<file path="src/rtl/instr_fetch_stage.sv">
// Instruction fetch stage: holds the PC, addresses the zero-latency ROM, and
// registers the fetched word into IF/ID with stall, flush and branch redirect.
module instr_fetch_stage #(
    parameter int          ADDR_W    = 10,
    parameter logic [31:0] RESET_PC  = 32'h0000_0000,
    parameter logic [31:0] NOP_INSTR = 32'h0000_0013
) (
    input  logic              CLK,
    input  logic              RESET,
    input  logic              stall,
    input  logic              flush,
    input  logic              branch_taken,
    input  logic [31:0]       branch_target,
    output logic [ADDR_W-1:0] rom_address,
    input  logic [31:0]       rom_instruction,
    output logic [31:0]       if_id_pc,
    output logic [31:0]       if_id_pc_plus4,
    output logic [31:0]       if_id_instruction,
    output logic              if_id_valid,
    output logic              fetch_misaligned
);

    logic [31:0] pc_q, pc_d;
    logic [31:0] if_id_pc_q, if_id_pc_d;
    logic [31:0] if_id_pc_plus4_q, if_id_pc_plus4_d;
    logic [31:0] if_id_instr_q, if_id_instr_d;
    logic        if_id_valid_q, if_id_valid_d;
    logic        misaligned_q, misaligned_d;
    logic [31:0] pc_plus4;

    // Address wraps at the ROM depth simply by dropping the upper PC bits.
    assign rom_address = pc_q[ADDR_W+1:2];
    assign pc_plus4    = pc_q + 32'd4;

    always_comb begin
        pc_d             = pc_q;
        if_id_pc_d       = if_id_pc_q;
        if_id_pc_plus4_d = if_id_pc_plus4_q;
        if_id_instr_d    = if_id_instr_q;
        if_id_valid_d    = if_id_valid_q;
        misaligned_d     = 1'b0;

        if (branch_taken) begin
            // The instruction fetched this cycle is on the wrong path.
            pc_d             = {branch_target[31:2], 2'b00};
            if_id_pc_d       = 32'd0;
            if_id_pc_plus4_d = 32'd0;
            if_id_instr_d    = NOP_INSTR;
            if_id_valid_d    = 1'b0;
            misaligned_d     = |branch_target[1:0];
        end else begin
            if (flush) begin
                if_id_pc_d       = 32'd0;
                if_id_pc_plus4_d = 32'd0;
                if_id_instr_d    = NOP_INSTR;
                if_id_valid_d    = 1'b0;
            end else if (!stall) begin
                if_id_pc_d       = pc_q;
                if_id_pc_plus4_d = pc_plus4;
                if_id_instr_d    = rom_instruction;
                if_id_valid_d    = 1'b1;
            end
            // A stalled flush keeps the PC so the held instruction is refetched.
            if (!stall) begin
                pc_d = pc_plus4;
            end
        end
    end

    always_ff @(posedge CLK) begin
        if (RESET) begin
            pc_q             <= RESET_PC;
            if_id_pc_q       <= 32'd0;
            if_id_pc_plus4_q <= 32'd0;
            if_id_instr_q    <= NOP_INSTR;
            if_id_valid_q    <= 1'b0;
            misaligned_q     <= 1'b0;
        end else begin
            pc_q             <= pc_d;
            if_id_pc_q       <= if_id_pc_d;
            if_id_pc_plus4_q <= if_id_pc_plus4_d;
            if_id_instr_q    <= if_id_instr_d;
            if_id_valid_q    <= if_id_valid_d;
            misaligned_q     <= misaligned_d;
        end
    end

    assign if_id_pc          = if_id_pc_q;
    assign if_id_pc_plus4    = if_id_pc_plus4_q;
    assign if_id_instruction = if_id_instr_q;
    assign if_id_valid       = if_id_valid_q;
    assign fetch_misaligned  = misaligned_q;

endmodule

</file>
<file path="config.mk">
export PLATFORM = asap7
export DESIGN_NAME = instr_fetch_stage
export DESIGN_NICKNAME = d
export VERILOG_FILES = /design/src/rtl/instr_fetch_stage.sv
export SDC_FILE = /design/constraint.sdc
export NUM_CORES = 1
export LEC_CHECK = 0
export BUFFER_PORTS_ARGS = -buffer_cell BUFx2_ASAP7_75t_R
export CAP_MARGIN = 5
export CORE_UTILIZATION = 45
export CORNER = BC
export DETAILED_ROUTE_END_ITERATION = 12
export PLACE_DENSITY = 0.74
export SKIP_CTS_REPAIR_TIMING = 1
export SYNTH_ARGS = -nofsm -noshare
export SYNTH_HDL_FRONTEND = slang
export SYNTH_SLANG_ARGS = --single-unit
</file>
<file path="constraint.sdc">
# times in ps, capacitances in fF
create_clock -name CLK -period 339 [get_ports CLK]
set_clock_uncertainty 15 [all_clocks]
set_input_delay 0 -clock CLK [delete_from_list [all_inputs] [get_ports CLK]]
set_output_delay 0 -clock CLK [all_outputs]
set_load 5 [all_outputs]
</file>
Word level (Yosys, flattened, before mapping)
Index checks and enable logic that the tools add are counted.

Logic and storage cells: 16. Output and inout port bits: 108. Register bits: 130. Input bits: 69.

Muxes and demuxes: 2. $add $sub $neg: 1. Reductions and logical operators: 4. Bitwise operators: 1. Eq/ne operators: 1.

Operator list (number): two-way mux 32 bit (2); adder 32 x 3 -> 32 bit (second input constant) (1); OR reduction 2 bit (3); OR reduction 3 bit (1); != test 2 x 1 -> 1 bit (second input constant) (1); NOT 1 bit (1).

Logic depth before layout (Yosys ltp)
Gate-level depths: netlist of run 1.

Depth in word-level cells: 3. Depth in mapped cells: 8.

Least setup slack after synthesis of run 1
No wires, ideal clock.

Kind: register -> register. Start: reg pc_q[6]. End: reg if_id_pc_plus4_q[29] (netlist: if_id_pc_plus4[29]). Buffers on the path: 2. Stages on the path, launching flop included: 8. Path slack: 93.8 ps. Library setup time: 15.3 ps. Arrival time: 214.9 ps. Period minus slack after synthesis: 245.2 ps. Cell sequence: DFFHQNx1 > OR5x1 > BUFx3 > OR4x1 > BUFx6f > OR5x1 > NAND2x1 > AO32x2.

Word-level cells in the longest chain between the ends: 1.

RTL lines: start, declared (line 23) `logic [31:0] pc_q, pc_d;`; start signal, assigned (line 79) `pc_q <= pc_d;`; adder 32 x 3 -> 32 bit (line 33) `assign pc_plus4 = pc_q + 32'd4;`; end signal, assigned (line 81) `if_id_pc_plus4_q <= if_id_pc_plus4_d;`; end, declared (line 25) `logic [31:0] if_id_pc_plus4_q, if_id_pc_plus4_d;`.

No other way between the ends. A chain may end at the register's enable or synchronous reset.

Worst setup path in the final report of run 1
Start: reg pc_q[2]. End: reg pc_q[30].

Word-level cells in the longest chain between the ends: 3.

RTL lines: adder 32 x 3 -> 32 bit (line 33); two-way mux 32 bit (line 64) `if (!stall) begin`; two-way mux 32 bit (line 43) `if (branch_taken) begin`.

No other way between the ends. The select of a mux whose other input is x is not followed.

==> qor.csv, run 1 <==
metric,value,unit
via count of the first global-routing pass,5906,
Avg WL per Cell,1.89,um
RePlAce Congestion,0.539,
# rows,50,
PnR Total Power,1440,uW
detailed-router iteration count before antenna repair,6,
Post-Syn Area,84.3,um2
# H-tree levels,4,
IO Port Bufs,172,
Crit path max-delay family,simple AND/OR/NAND/NOR gates,
Pleak,0.0758,uW
Core ar.,184,um2
"Max FO, Critical Path",15,
CP Data Required Time,381,ps
fin crit period,292,ps
WP buf/inv,1,
HP Start,branch_target[0],
final period utilization,86.1,%
Max stage delay on crit path,55,ps
crit-path cells,OR5x1 > OR3x2 > OR4x1 > OA211x2 > AO221x1 > BUFx2,
fmax,3420,MHz
Slew @ Worst Pin,200,ps
Nets,1075,
YS warnings,1,
final-report setup violation count,0,
largest net degree at the start of global routing,144,
#FFs+latches synth,124,
Die Ht,15.7,um
DP HPWL,1350,um
WHS,-48.2,ps
worst-case clock buffer depth,2,
GRT Util Overall,9.49,%
post-route ant nets,0,
vias per inst,6.55,
Root Driver,BUFx4,
clk slew on worst S/H paths,10,ps
Num CTS Buffers,17,
Syn Area/Cell,0.123,um2
FF-to-FF setup slack,47,ps
Yosys top cell by area,DFFHQNx1,
# diodes,0,
Synth top area share,42.9,%
TNS Setup,0,ps
Overflow after GRT,0,
CTS tree,built,
Arrival @ worst endpoint,334,ps
Post-synth top cells,"INVx1 (125), DFFHQNx1 (124), BUFx2 (62), OA211x2 (62), OR2x2 (45)",
top_reg_cell synth,DFFHQNx1,
I/O pins,177,
failing checks,hold timing,
DRC errors left,0,
Synth Instances,685,
"Slowest-stage cell, CP",OR5x1,
max capacitance violation total,0,
"count leader, synth",INVx1,
initial core utilization,45.9,%
initial DRC count,223,
RSZ-0062 raised after global routing,false,
crit end category,register,
Max VDD drop,0.00584,V
Worst Reg-to-Reg Cells,6,
Tightest Hold Check Type,primary input to register,
fraction of layout cells with a size suffix above 1,56.4,%
Synth async-reset ratio,0,%
Hold Path Stages,3,
Hold EP,fetch_misaligned,
"Area growth, synth to finish",35.9,%
clk sinks,124,
first-pass GRT wire length,2980,um
beginning of the worst register-to-register path,pc_q[2],
max-slew violation count,0,
Reg2Reg Capture Point,pc_q[30],
Worst setup SP type,register,
slew margin rel.,37.6,%
Cell variety after synth,32,
final hold viol count,68,
Synth area leaders,"DFFHQNx1 (43%), OA211x2 (8.6%), INVx1 (6.5%)",
P per Cell Area,12500,mW/mm2
via count,7326,
sequential area share after synthesis,42.9,%
status,"finished, violations left",
die width,15.7,um
die area,246,um2
WL final,2120,um
"Clk Latency, worst-skew pair",62,ps
Setup Crit Path Kind,register to register,
per-layer routing:
layer | wire length (um) | vias up | track usage (%)
M3 | 1010 | 560 | 17.2
M4 | 279 | 104 | 4.10
M2 | 753 | 3763 | 22.1
M1 | - | 2899 | -
M5 | 79 | 0 | 3.20
M6 | 0 | 0 | 0
M7 | 0 | - | 0
placed cells by master (no fill, tap or decap), types with 6 or more instances in the layout:
master	instances
BUFx2	365
OR5x1	6
AND2x2	38
NOR2x1	8
AO32x1	28
AND3x1	15
DFFHQNx1	124
NAND2x1	44
OR4x1	17
INVx1	124
OA211x2	62
OA21x2	21
AO21x1	29
XNOR2x2	6
BUFx10	16
OR3x1	15
OAI21x1	12
OR2x2	45
state kept, by name, indices dropped and copies added (netlist names):
name and count:
fetch_misaligned 1, if_id_instruction 32, if_id_pc 30, if_id_pc_plus4 30, if_id_valid 1, pc_q 30
worst min-delay path, cell delays in order:
cell    delay, ps
BUFx2          11
OA21x2         15
BUFx2          12
per-stage QoR:
step / worst slack (ps) / instance area [um2] / hold WS (ps) / util [%] / cells
2_1_floorplan: 93.8 / 84.4 / -12.4 / - / 688
3_3_place_gp: 63.6 / 95.4 / 0.194 / 51.9 / 898
3_5_place_dp: 60.4 / 95.4 / 0.0459 / 51.9 / 898
4_1_cts: 66.4 / 101 / -65.0 / 54.9 / 930
5_1_grt: 41.6 / 115 / -51.8 / 62.4 / 1119
6_report: 47.0 / 115 / -48.2 / 62.4 / 1119
worst max-delay path by stage:
stage,start,to,slack [ps],depth (start not counted)
global placement,pc_q[2],pc_q[30],64,5
floorplan,pc_q[6],if_id_pc_plus4[29],94,7
CTS,pc_q[2],pc_q[30],66,5
global route,pc_q[2],pc_q[30],42,6
finish,pc_q[2],pc_q[30],47,6
detailed placement,pc_q[2],pc_q[30],60,5
area by class of cell:
type                            count  area, um2
Inverter                          125       5.48
Tie cell                            4      0.175
Timing Repair Buffer              365       26.9
Clock buffer                       29       5.13
Fill cell                         946       69.2
Multi-Input combinational cell    369       37.6
Clock inverter                      3      0.219
Tap cell                          100       2.92
Sequential cell                   124       36.2
kinds of logic after synthesis:
logic type / after synthesis / share of synthesized area [%]
AND/OR/NAND/NOR: 192 / 20.6
buffers and inverters: 191 / 12.4
AO/OA/AOI/OAI: 168 / 22.3
flip-flops: 124 / 42.9
XOR/XNOR: 9 / 1.73
other: 1 / 0.0519
power breakdown:
group,switching (uW),internal (uW),leakage (uW)
clock,226,414,0.00489
combinational,95.7,108,0.0507
sequential,18.9,574,0.0202
total,341,1100,0.0758
No activity file was read; power rests on OpenSTA's default activity.
==> inputs of run 2 (changes only) <==
PLACE_DENSITY = 0.71   (was 0.74)
==> run 2 against run 1 <==
Critical path depth unchanged. Via count grew 0.98%. Clock power increased by 17%. Largest cell class unchanged. Global-route usage increased by 0.25 points. Wire length grew 1.2%. Flip-flop and latch count unchanged. Design area up 0.97%. Sequential power hardly changed. Non-clock buffer count increased by 3. Highest routed layer unchanged. Total power increased by 7.5%. Cell count is 0.27% higher. The run still ends with hold timing unresolved.
==> qor.csv, run 2 (synthesized netlist as in run 1, its figures left out) <==
metric,value,unit,change
fin crit period,294,ps,was 292 ps
Nets,1078,,was 1075
via count of the first global-routing pass,6093,,was 5906
Crit path max-delay family,simple AND/OR/NAND/NOR gates,,unchanged
Sw Ratio,24.0,%,was 23.7%
worst-case clock buffer depth,2,,unchanged
"Slowest-stage cell, CP",OR5x1,,unchanged
Multi-input gate area,37.6,um2,unchanged
via count,7398,,was 7326
failing checks,hold timing,,unchanged
Power Internal,1170,uW,was 1100 uW
"Area growth, synth to finish",37.2,%,was 35.9%
Reg area,36.2,um2,unchanged
"commonest non-fill, non-tap cells in the layout","BUFx2 (361), INVx1 (124), DFFHQNx1 (124)",,"was BUFx2 (365), INVx1 (124), DFFHQNx1 (124)"
# H-tree levels,4,,unchanged
Slew @ Worst Pin,160,ps,was 200 ps
RSZ-0062 raised after global routing,false,,unchanged
max-slew violation count,0,,unchanged
clk slew on worst S/H paths,11,ps,was 10 ps
Combinational Power Share,13.2,%,was 14.2%
die area,246,um2,unchanged
Root Driver,BUFx4,,unchanged
TNS Setup,0,ps,unchanged
initial DRC count,103,,was 223
Overflow after GRT,0,,unchanged
post-route ant nets,0,,unchanged
Die Ht,15.7,um,unchanged
fmax,3400,MHz,was 3420 MHz
clk sinks,124,,unchanged
status,"finished, violations left",,unchanged
Core ar.,184,um2,unchanged
CP Data Required Time,380,ps,was 381 ps
detailed-router iteration count before antenna repair,4,,was 6
Seq pwr share,38.4,%,was 41.3%
first-pass GRT wire length,3050,um,was 2980 um
WL final,2140,um,was 2120 um
largest net degree at the start of global routing,59,,was 144
IO Port Bufs,172,,unchanged
crit-path cells,OR5x1 > OR3x2 > OR4x1 > OA211x2 > AO221x1 > BUFx2,,unchanged
RePlAce Congestion,0.546,,was 0.539
P per Cell Area,13400,mW/mm2,was 12500 mW/mm2
Pleak,0.0770,uW,was 0.0758 uW
Setup Crit Path Kind,register to register,,unchanged
Tightest Hold Check Type,primary input to register,,unchanged
crit end category,register,,unchanged
"Max FO, Critical Path",15,,unchanged
initial core utilization,45.9,%,unchanged
fillers,908,,was 946
Place WS,62.6,ps,was 60.4 ps
flip-flop count of the largest register after layout,32,,unchanged
fraction of layout cells with a size suffix above 1,56.6,%,was 56.4%
CTS tree,built,,unchanged
vias per inst,6.59,,was 6.55
Max stage delay on crit path,55,ps,about the same
max capacitance violation total,0,,unchanged
GRT Util Overall,9.75,%,was 9.49%
DRC errors left,0,,unchanged
Worst setup SP type,register,,unchanged
Arrival @ worst endpoint,335,ps,was 334 ps
final-report setup violation count,0,,unchanged
"most common cell after layout, fill and taps aside",BUFx2,,unchanged
NetSw,370,uW,was 341 uW
WHS,-49.1,ps,was -48.2 ps
# diodes,0,,unchanged
final period utilization,86.8,%,was 86.1%
Avg WL per Cell,1.91,um,was 1.89 um
I/O pins,177,,unchanged
slew margin rel.,49.9,%,was 37.6%
"Clk Latency, worst-skew pair",62,ps,about the same
final hold viol count,59,,was 68
WP buf/inv,1,,unchanged
Max VDD drop,0.00399,V,was 0.00584 V
die width,15.7,um,unchanged
# rows,50,,unchanged
clock share of power,48.5,%,was 44.5%
DP HPWL,1440,um,was 1350 um
post-route setup slack,44.7,ps,was 47.0 ps
Num CTS Buffers,17,,unchanged
run 2: cell types whose count changed in the layout (fill, tap and decap cells not counted):
cell	before	now
BUFx3	2	8
BUFx2	365	361
BUFx24	0	4
BUFx12	5	2
BUFx6f	3	0
INVx5	0	3
BUFx4f	2	0
INVx3	3	4
INVx6	0	1
run 2: final cells by class:
class,instances,area share [%]
clock buffers,24,4.89
clock inverters,8,0.618
inverters,125,4.74
multi-input cells,369,32.5
flip-flops and latches,124,31.3
well taps,100,2.52
tie cells,4,0.151
repair buffers,368,23.3
run 2: worst register-to-register path, stage delays in order (launching register included):
cell and delay [ps]:
DFFHQNx1 54, OR5x1 55, OR3x2 53, OR4x1 48
OA211x2 28, AO221x1 22, BUFx2 14
run 2: power by group through the flow:
stage,clock (uW),combinational (uW),sequential (uW)
final,748,203,593
after global routing,773,212,593
after CTS,753,155,593
after detailed placement,0,155,609
after global placement,0,154,608
after floorplan,0,129,601
run 2: final timing paths:
path	slack, ps	to	start	depth (start not counted)
worst max-delay path	45	pc_q[30]	pc_q[2]	6
worst min-delay path	-49	fetch_misaligned	branch_target[0]	3
worst max register to register	45	pc_q[30]	pc_q[2]	6
worst min register to register	28	if_id_pc_plus4[2]	if_id_pc_plus4[2]	1
run 2: layer usage:
layer	share of wire (%)	wire (um)	track usage (%)
M7	0	0	0
M6	0	0	0
M5	5.0	107	3.95
M4	11	229	3.35
M3	49	1040	18.7
M2	36	766	21.6
run 2: stage by stage:
stage | std cells | area [um2] | total power, uW | utilization, % | hold slack [ps]
finish | 1122 | 116 | 1540 | 63.0 | -49.1
global route | 1122 | 116 | 1580 | 63.0 | -52.3
CTS | 933 | 102 | 1500 | 55.5 | -65.2
detailed placement | 901 | 95.5 | 764 | 52.0 | 0.0445
global placement | 901 | 95.5 | 762 | 52.0 | 0.0669
floorplan | 688 | 84.4 | 730 | - | -12.4
==> inputs of run 3 (changes only) <==
clock period = 300 ps   (was 339 ps; I/O delays follow)
==> run 3 against run 2 <==
The flow still finishes with violations (hold timing). Critical path depth did not move. Worst setup slack worse by 18 ps. Fmax rose by 7.8%. Non-clock buffer count rose by 2. Via count is 1.4% lower. Flip-flop and latch count did not move. Cell count up 0.18%. Utilization is essentially flat. Critical endpoint unchanged.
==> qor.csv, run 3 (synthesized netlist as in run 1, its figures left out) <==
metric,value,unit,change
via count,7294,,was 7398
Die Ht,15.7,um,unchanged
"Max FO, Critical Path",15,,unchanged
Reg area,36.2,um2,unchanged
Num CTS Buffers,17,,unchanged
# diodes,0,,unchanged
RePlAce Congestion,0.543,,was 0.546
WL final,2110,um,was 2140 um
clk sinks,124,,unchanged
Nets,1080,,was 1078
CP Data Required Time,340,ps,was 380 ps
max-slew violation count,0,,unchanged
crit-path cells,OR5x1 > OR3x2 > OR4x1 > OA211x2 > AO221x1 > BUFx2,,unchanged
WP buf/inv,1,,unchanged
initial core utilization,45.9,%,unchanged
"Slowest-stage cell, CP",DFFHQNx1,,was OR5x1
clk slew on worst S/H paths,10,ps,was 11 ps
max capacitance violation total,0,,unchanged
largest net degree at the start of global routing,47,,was 59
slew margin rel.,69.3,%,was 49.9%
initial DRC count,167,,was 103
Pleak,0.0770,uW,about the same
P per Cell Area,14800,mW/mm2,was 13400 mW/mm2
worst-case clock buffer depth,2,,unchanged
fraction of layout cells with a size suffix above 1,56.6,%,about the same
DP HPWL,1430,um,was 1440 um
post-route ant nets,0,,unchanged
Hold Path Stages,3,,unchanged
"Area growth, synth to finish",37.2,%,about the same
IO Port Bufs,172,,unchanged
Worst Reg-to-Reg Cells,6,,unchanged
CP startpoint,pc_q[2],,unchanged
Avg WL per Cell,1.87,um,was 1.91 um
Overflow after GRT,0,,unchanged
PnR Total Power,1710,uW,was 1540 uW
TNS Setup,0,ps,unchanged
CTS tree,built,,unchanged
beginning of the worst register-to-register path,pc_q[2],,unchanged
flip-flop count of the largest register after layout,32,,unchanged
Crit path depth,6,,unchanged
Core ar.,184,um2,unchanged
RSZ-0062 raised after global routing,false,,unchanged
via count of the first global-routing pass,6164,,was 6093
final period utilization,91.0,%,was 86.8%
die area,246,um2,unchanged
fin crit period,273,ps,was 294 ps
I/O pins,177,,unchanged
fillers,932,,was 908
final-report setup violation count,0,,unchanged
# H-tree levels,4,,unchanged
Slew @ Worst Pin,98.3,ps,was 160 ps
Max stage delay on crit path,54,ps,was 55 ps
WHS,-48.3,ps,was -49.1 ps
failing checks,hold timing,,unchanged
DRC errors left,0,,unchanged
GRT Util Overall,9.69,%,was 9.75%
HP Start,branch_target[0],,unchanged
fmax,3660,MHz,was 3400 MHz
detailed-router iteration count before antenna repair,4,,unchanged
Tightest Hold Check Type,primary input to register,,unchanged
Arrival @ worst endpoint,313,ps,was 335 ps
"commonest non-fill, non-tap cells in the layout","BUFx2 (361), INVx1 (124), DFFHQNx1 (124)",,unchanged
Crit path max-delay family,simple AND/OR/NAND/NOR gates,,unchanged
"most common cell after layout, fill and taps aside",BUFx2,,unchanged
Worst setup SP type,register,,unchanged
Multi-input gate area,37.6,um2,unchanged
crit end category,register,,unchanged
Final Util,63.0,%,about the same
# rows,50,,unchanged
vias per inst,6.49,,was 6.59
first-pass GRT wire length,3050,um,unchanged
Setup Crit Path Kind,register to register,,unchanged
Root Driver,BUFx4,,unchanged
status,"finished, violations left",,unchanged
Max VDD drop,0.00504,V,was 0.00399 V
final hold viol count,66,,was 59
die width,15.7,um,unchanged
"Clk Latency, worst-skew pair",61,ps,was 62 ps
==> run 3: report_power, final <==
group	total, uW	leakage [uW]	switching [uW]	internal (uW)
logic	231	0.0511	109	121
registers	669	0.0202	20.6	648
clock network	810	0.00576	268	543
==> run 3: path summary, 6_finish.rpt <==
check / endpoint / slack (ps)
min: fetch_misaligned / -48
max: pc_q[30] / 27
max reg2reg: pc_q[30] / 27
min reg2reg: if_id_pc_plus4[2] / 29
==> run 3: through the flow <==
step,cell area [um2],hold WS [ps],cells,setup WS (ps)
6_report,116,-48.3,1124,26.9
5_1_grt,116,-51.6,1124,23.9
4_1_cts,102,-64.6,935,46.0
3_5_place_dp,95.8,0.0789,903,42.2
3_3_place_gp,95.8,-0.0839,903,43.0
2_1_floorplan,84.4,-12.4,688,54.8
==> run 3: area by class of cell <==
class                           instances  share of cell area [%]
Sequential cell                       124                    31.3
Clock inverter                          5                   0.340
Tie cell                                4                   0.151
Timing Repair Buffer                  370                    23.5
Multi-Input combinational cell        369                    32.5
Tap cell                              100                    2.52
Inverter                              125                    4.74
Clock buffer                           27                    4.94
==> run 3: layer usage <==
| layer | global-route usage [%] | wire (um) | part of all wire (%) |
|---|---|---|---|
| M2 | 21.8 | 769 | 36 |
| M3 | 18.7 | 1030 | 49 |
| M4 | 3.21 | 219 | 10 |
| M5 | 3.77 | 89 | 4.2 |
| M6 | 0 | 0 | 0 |
| M7 | 0 | 0 | 0 |
==> run 3: worst reg2reg max path: cells and delay by family, from the launching register on <==
kind                   cells  stage delay [ps]
and+or+nand+nor            3              135
DFF                        1               54
AOI/OAI and AO/OA          2               51
buffers and inverters      1               14
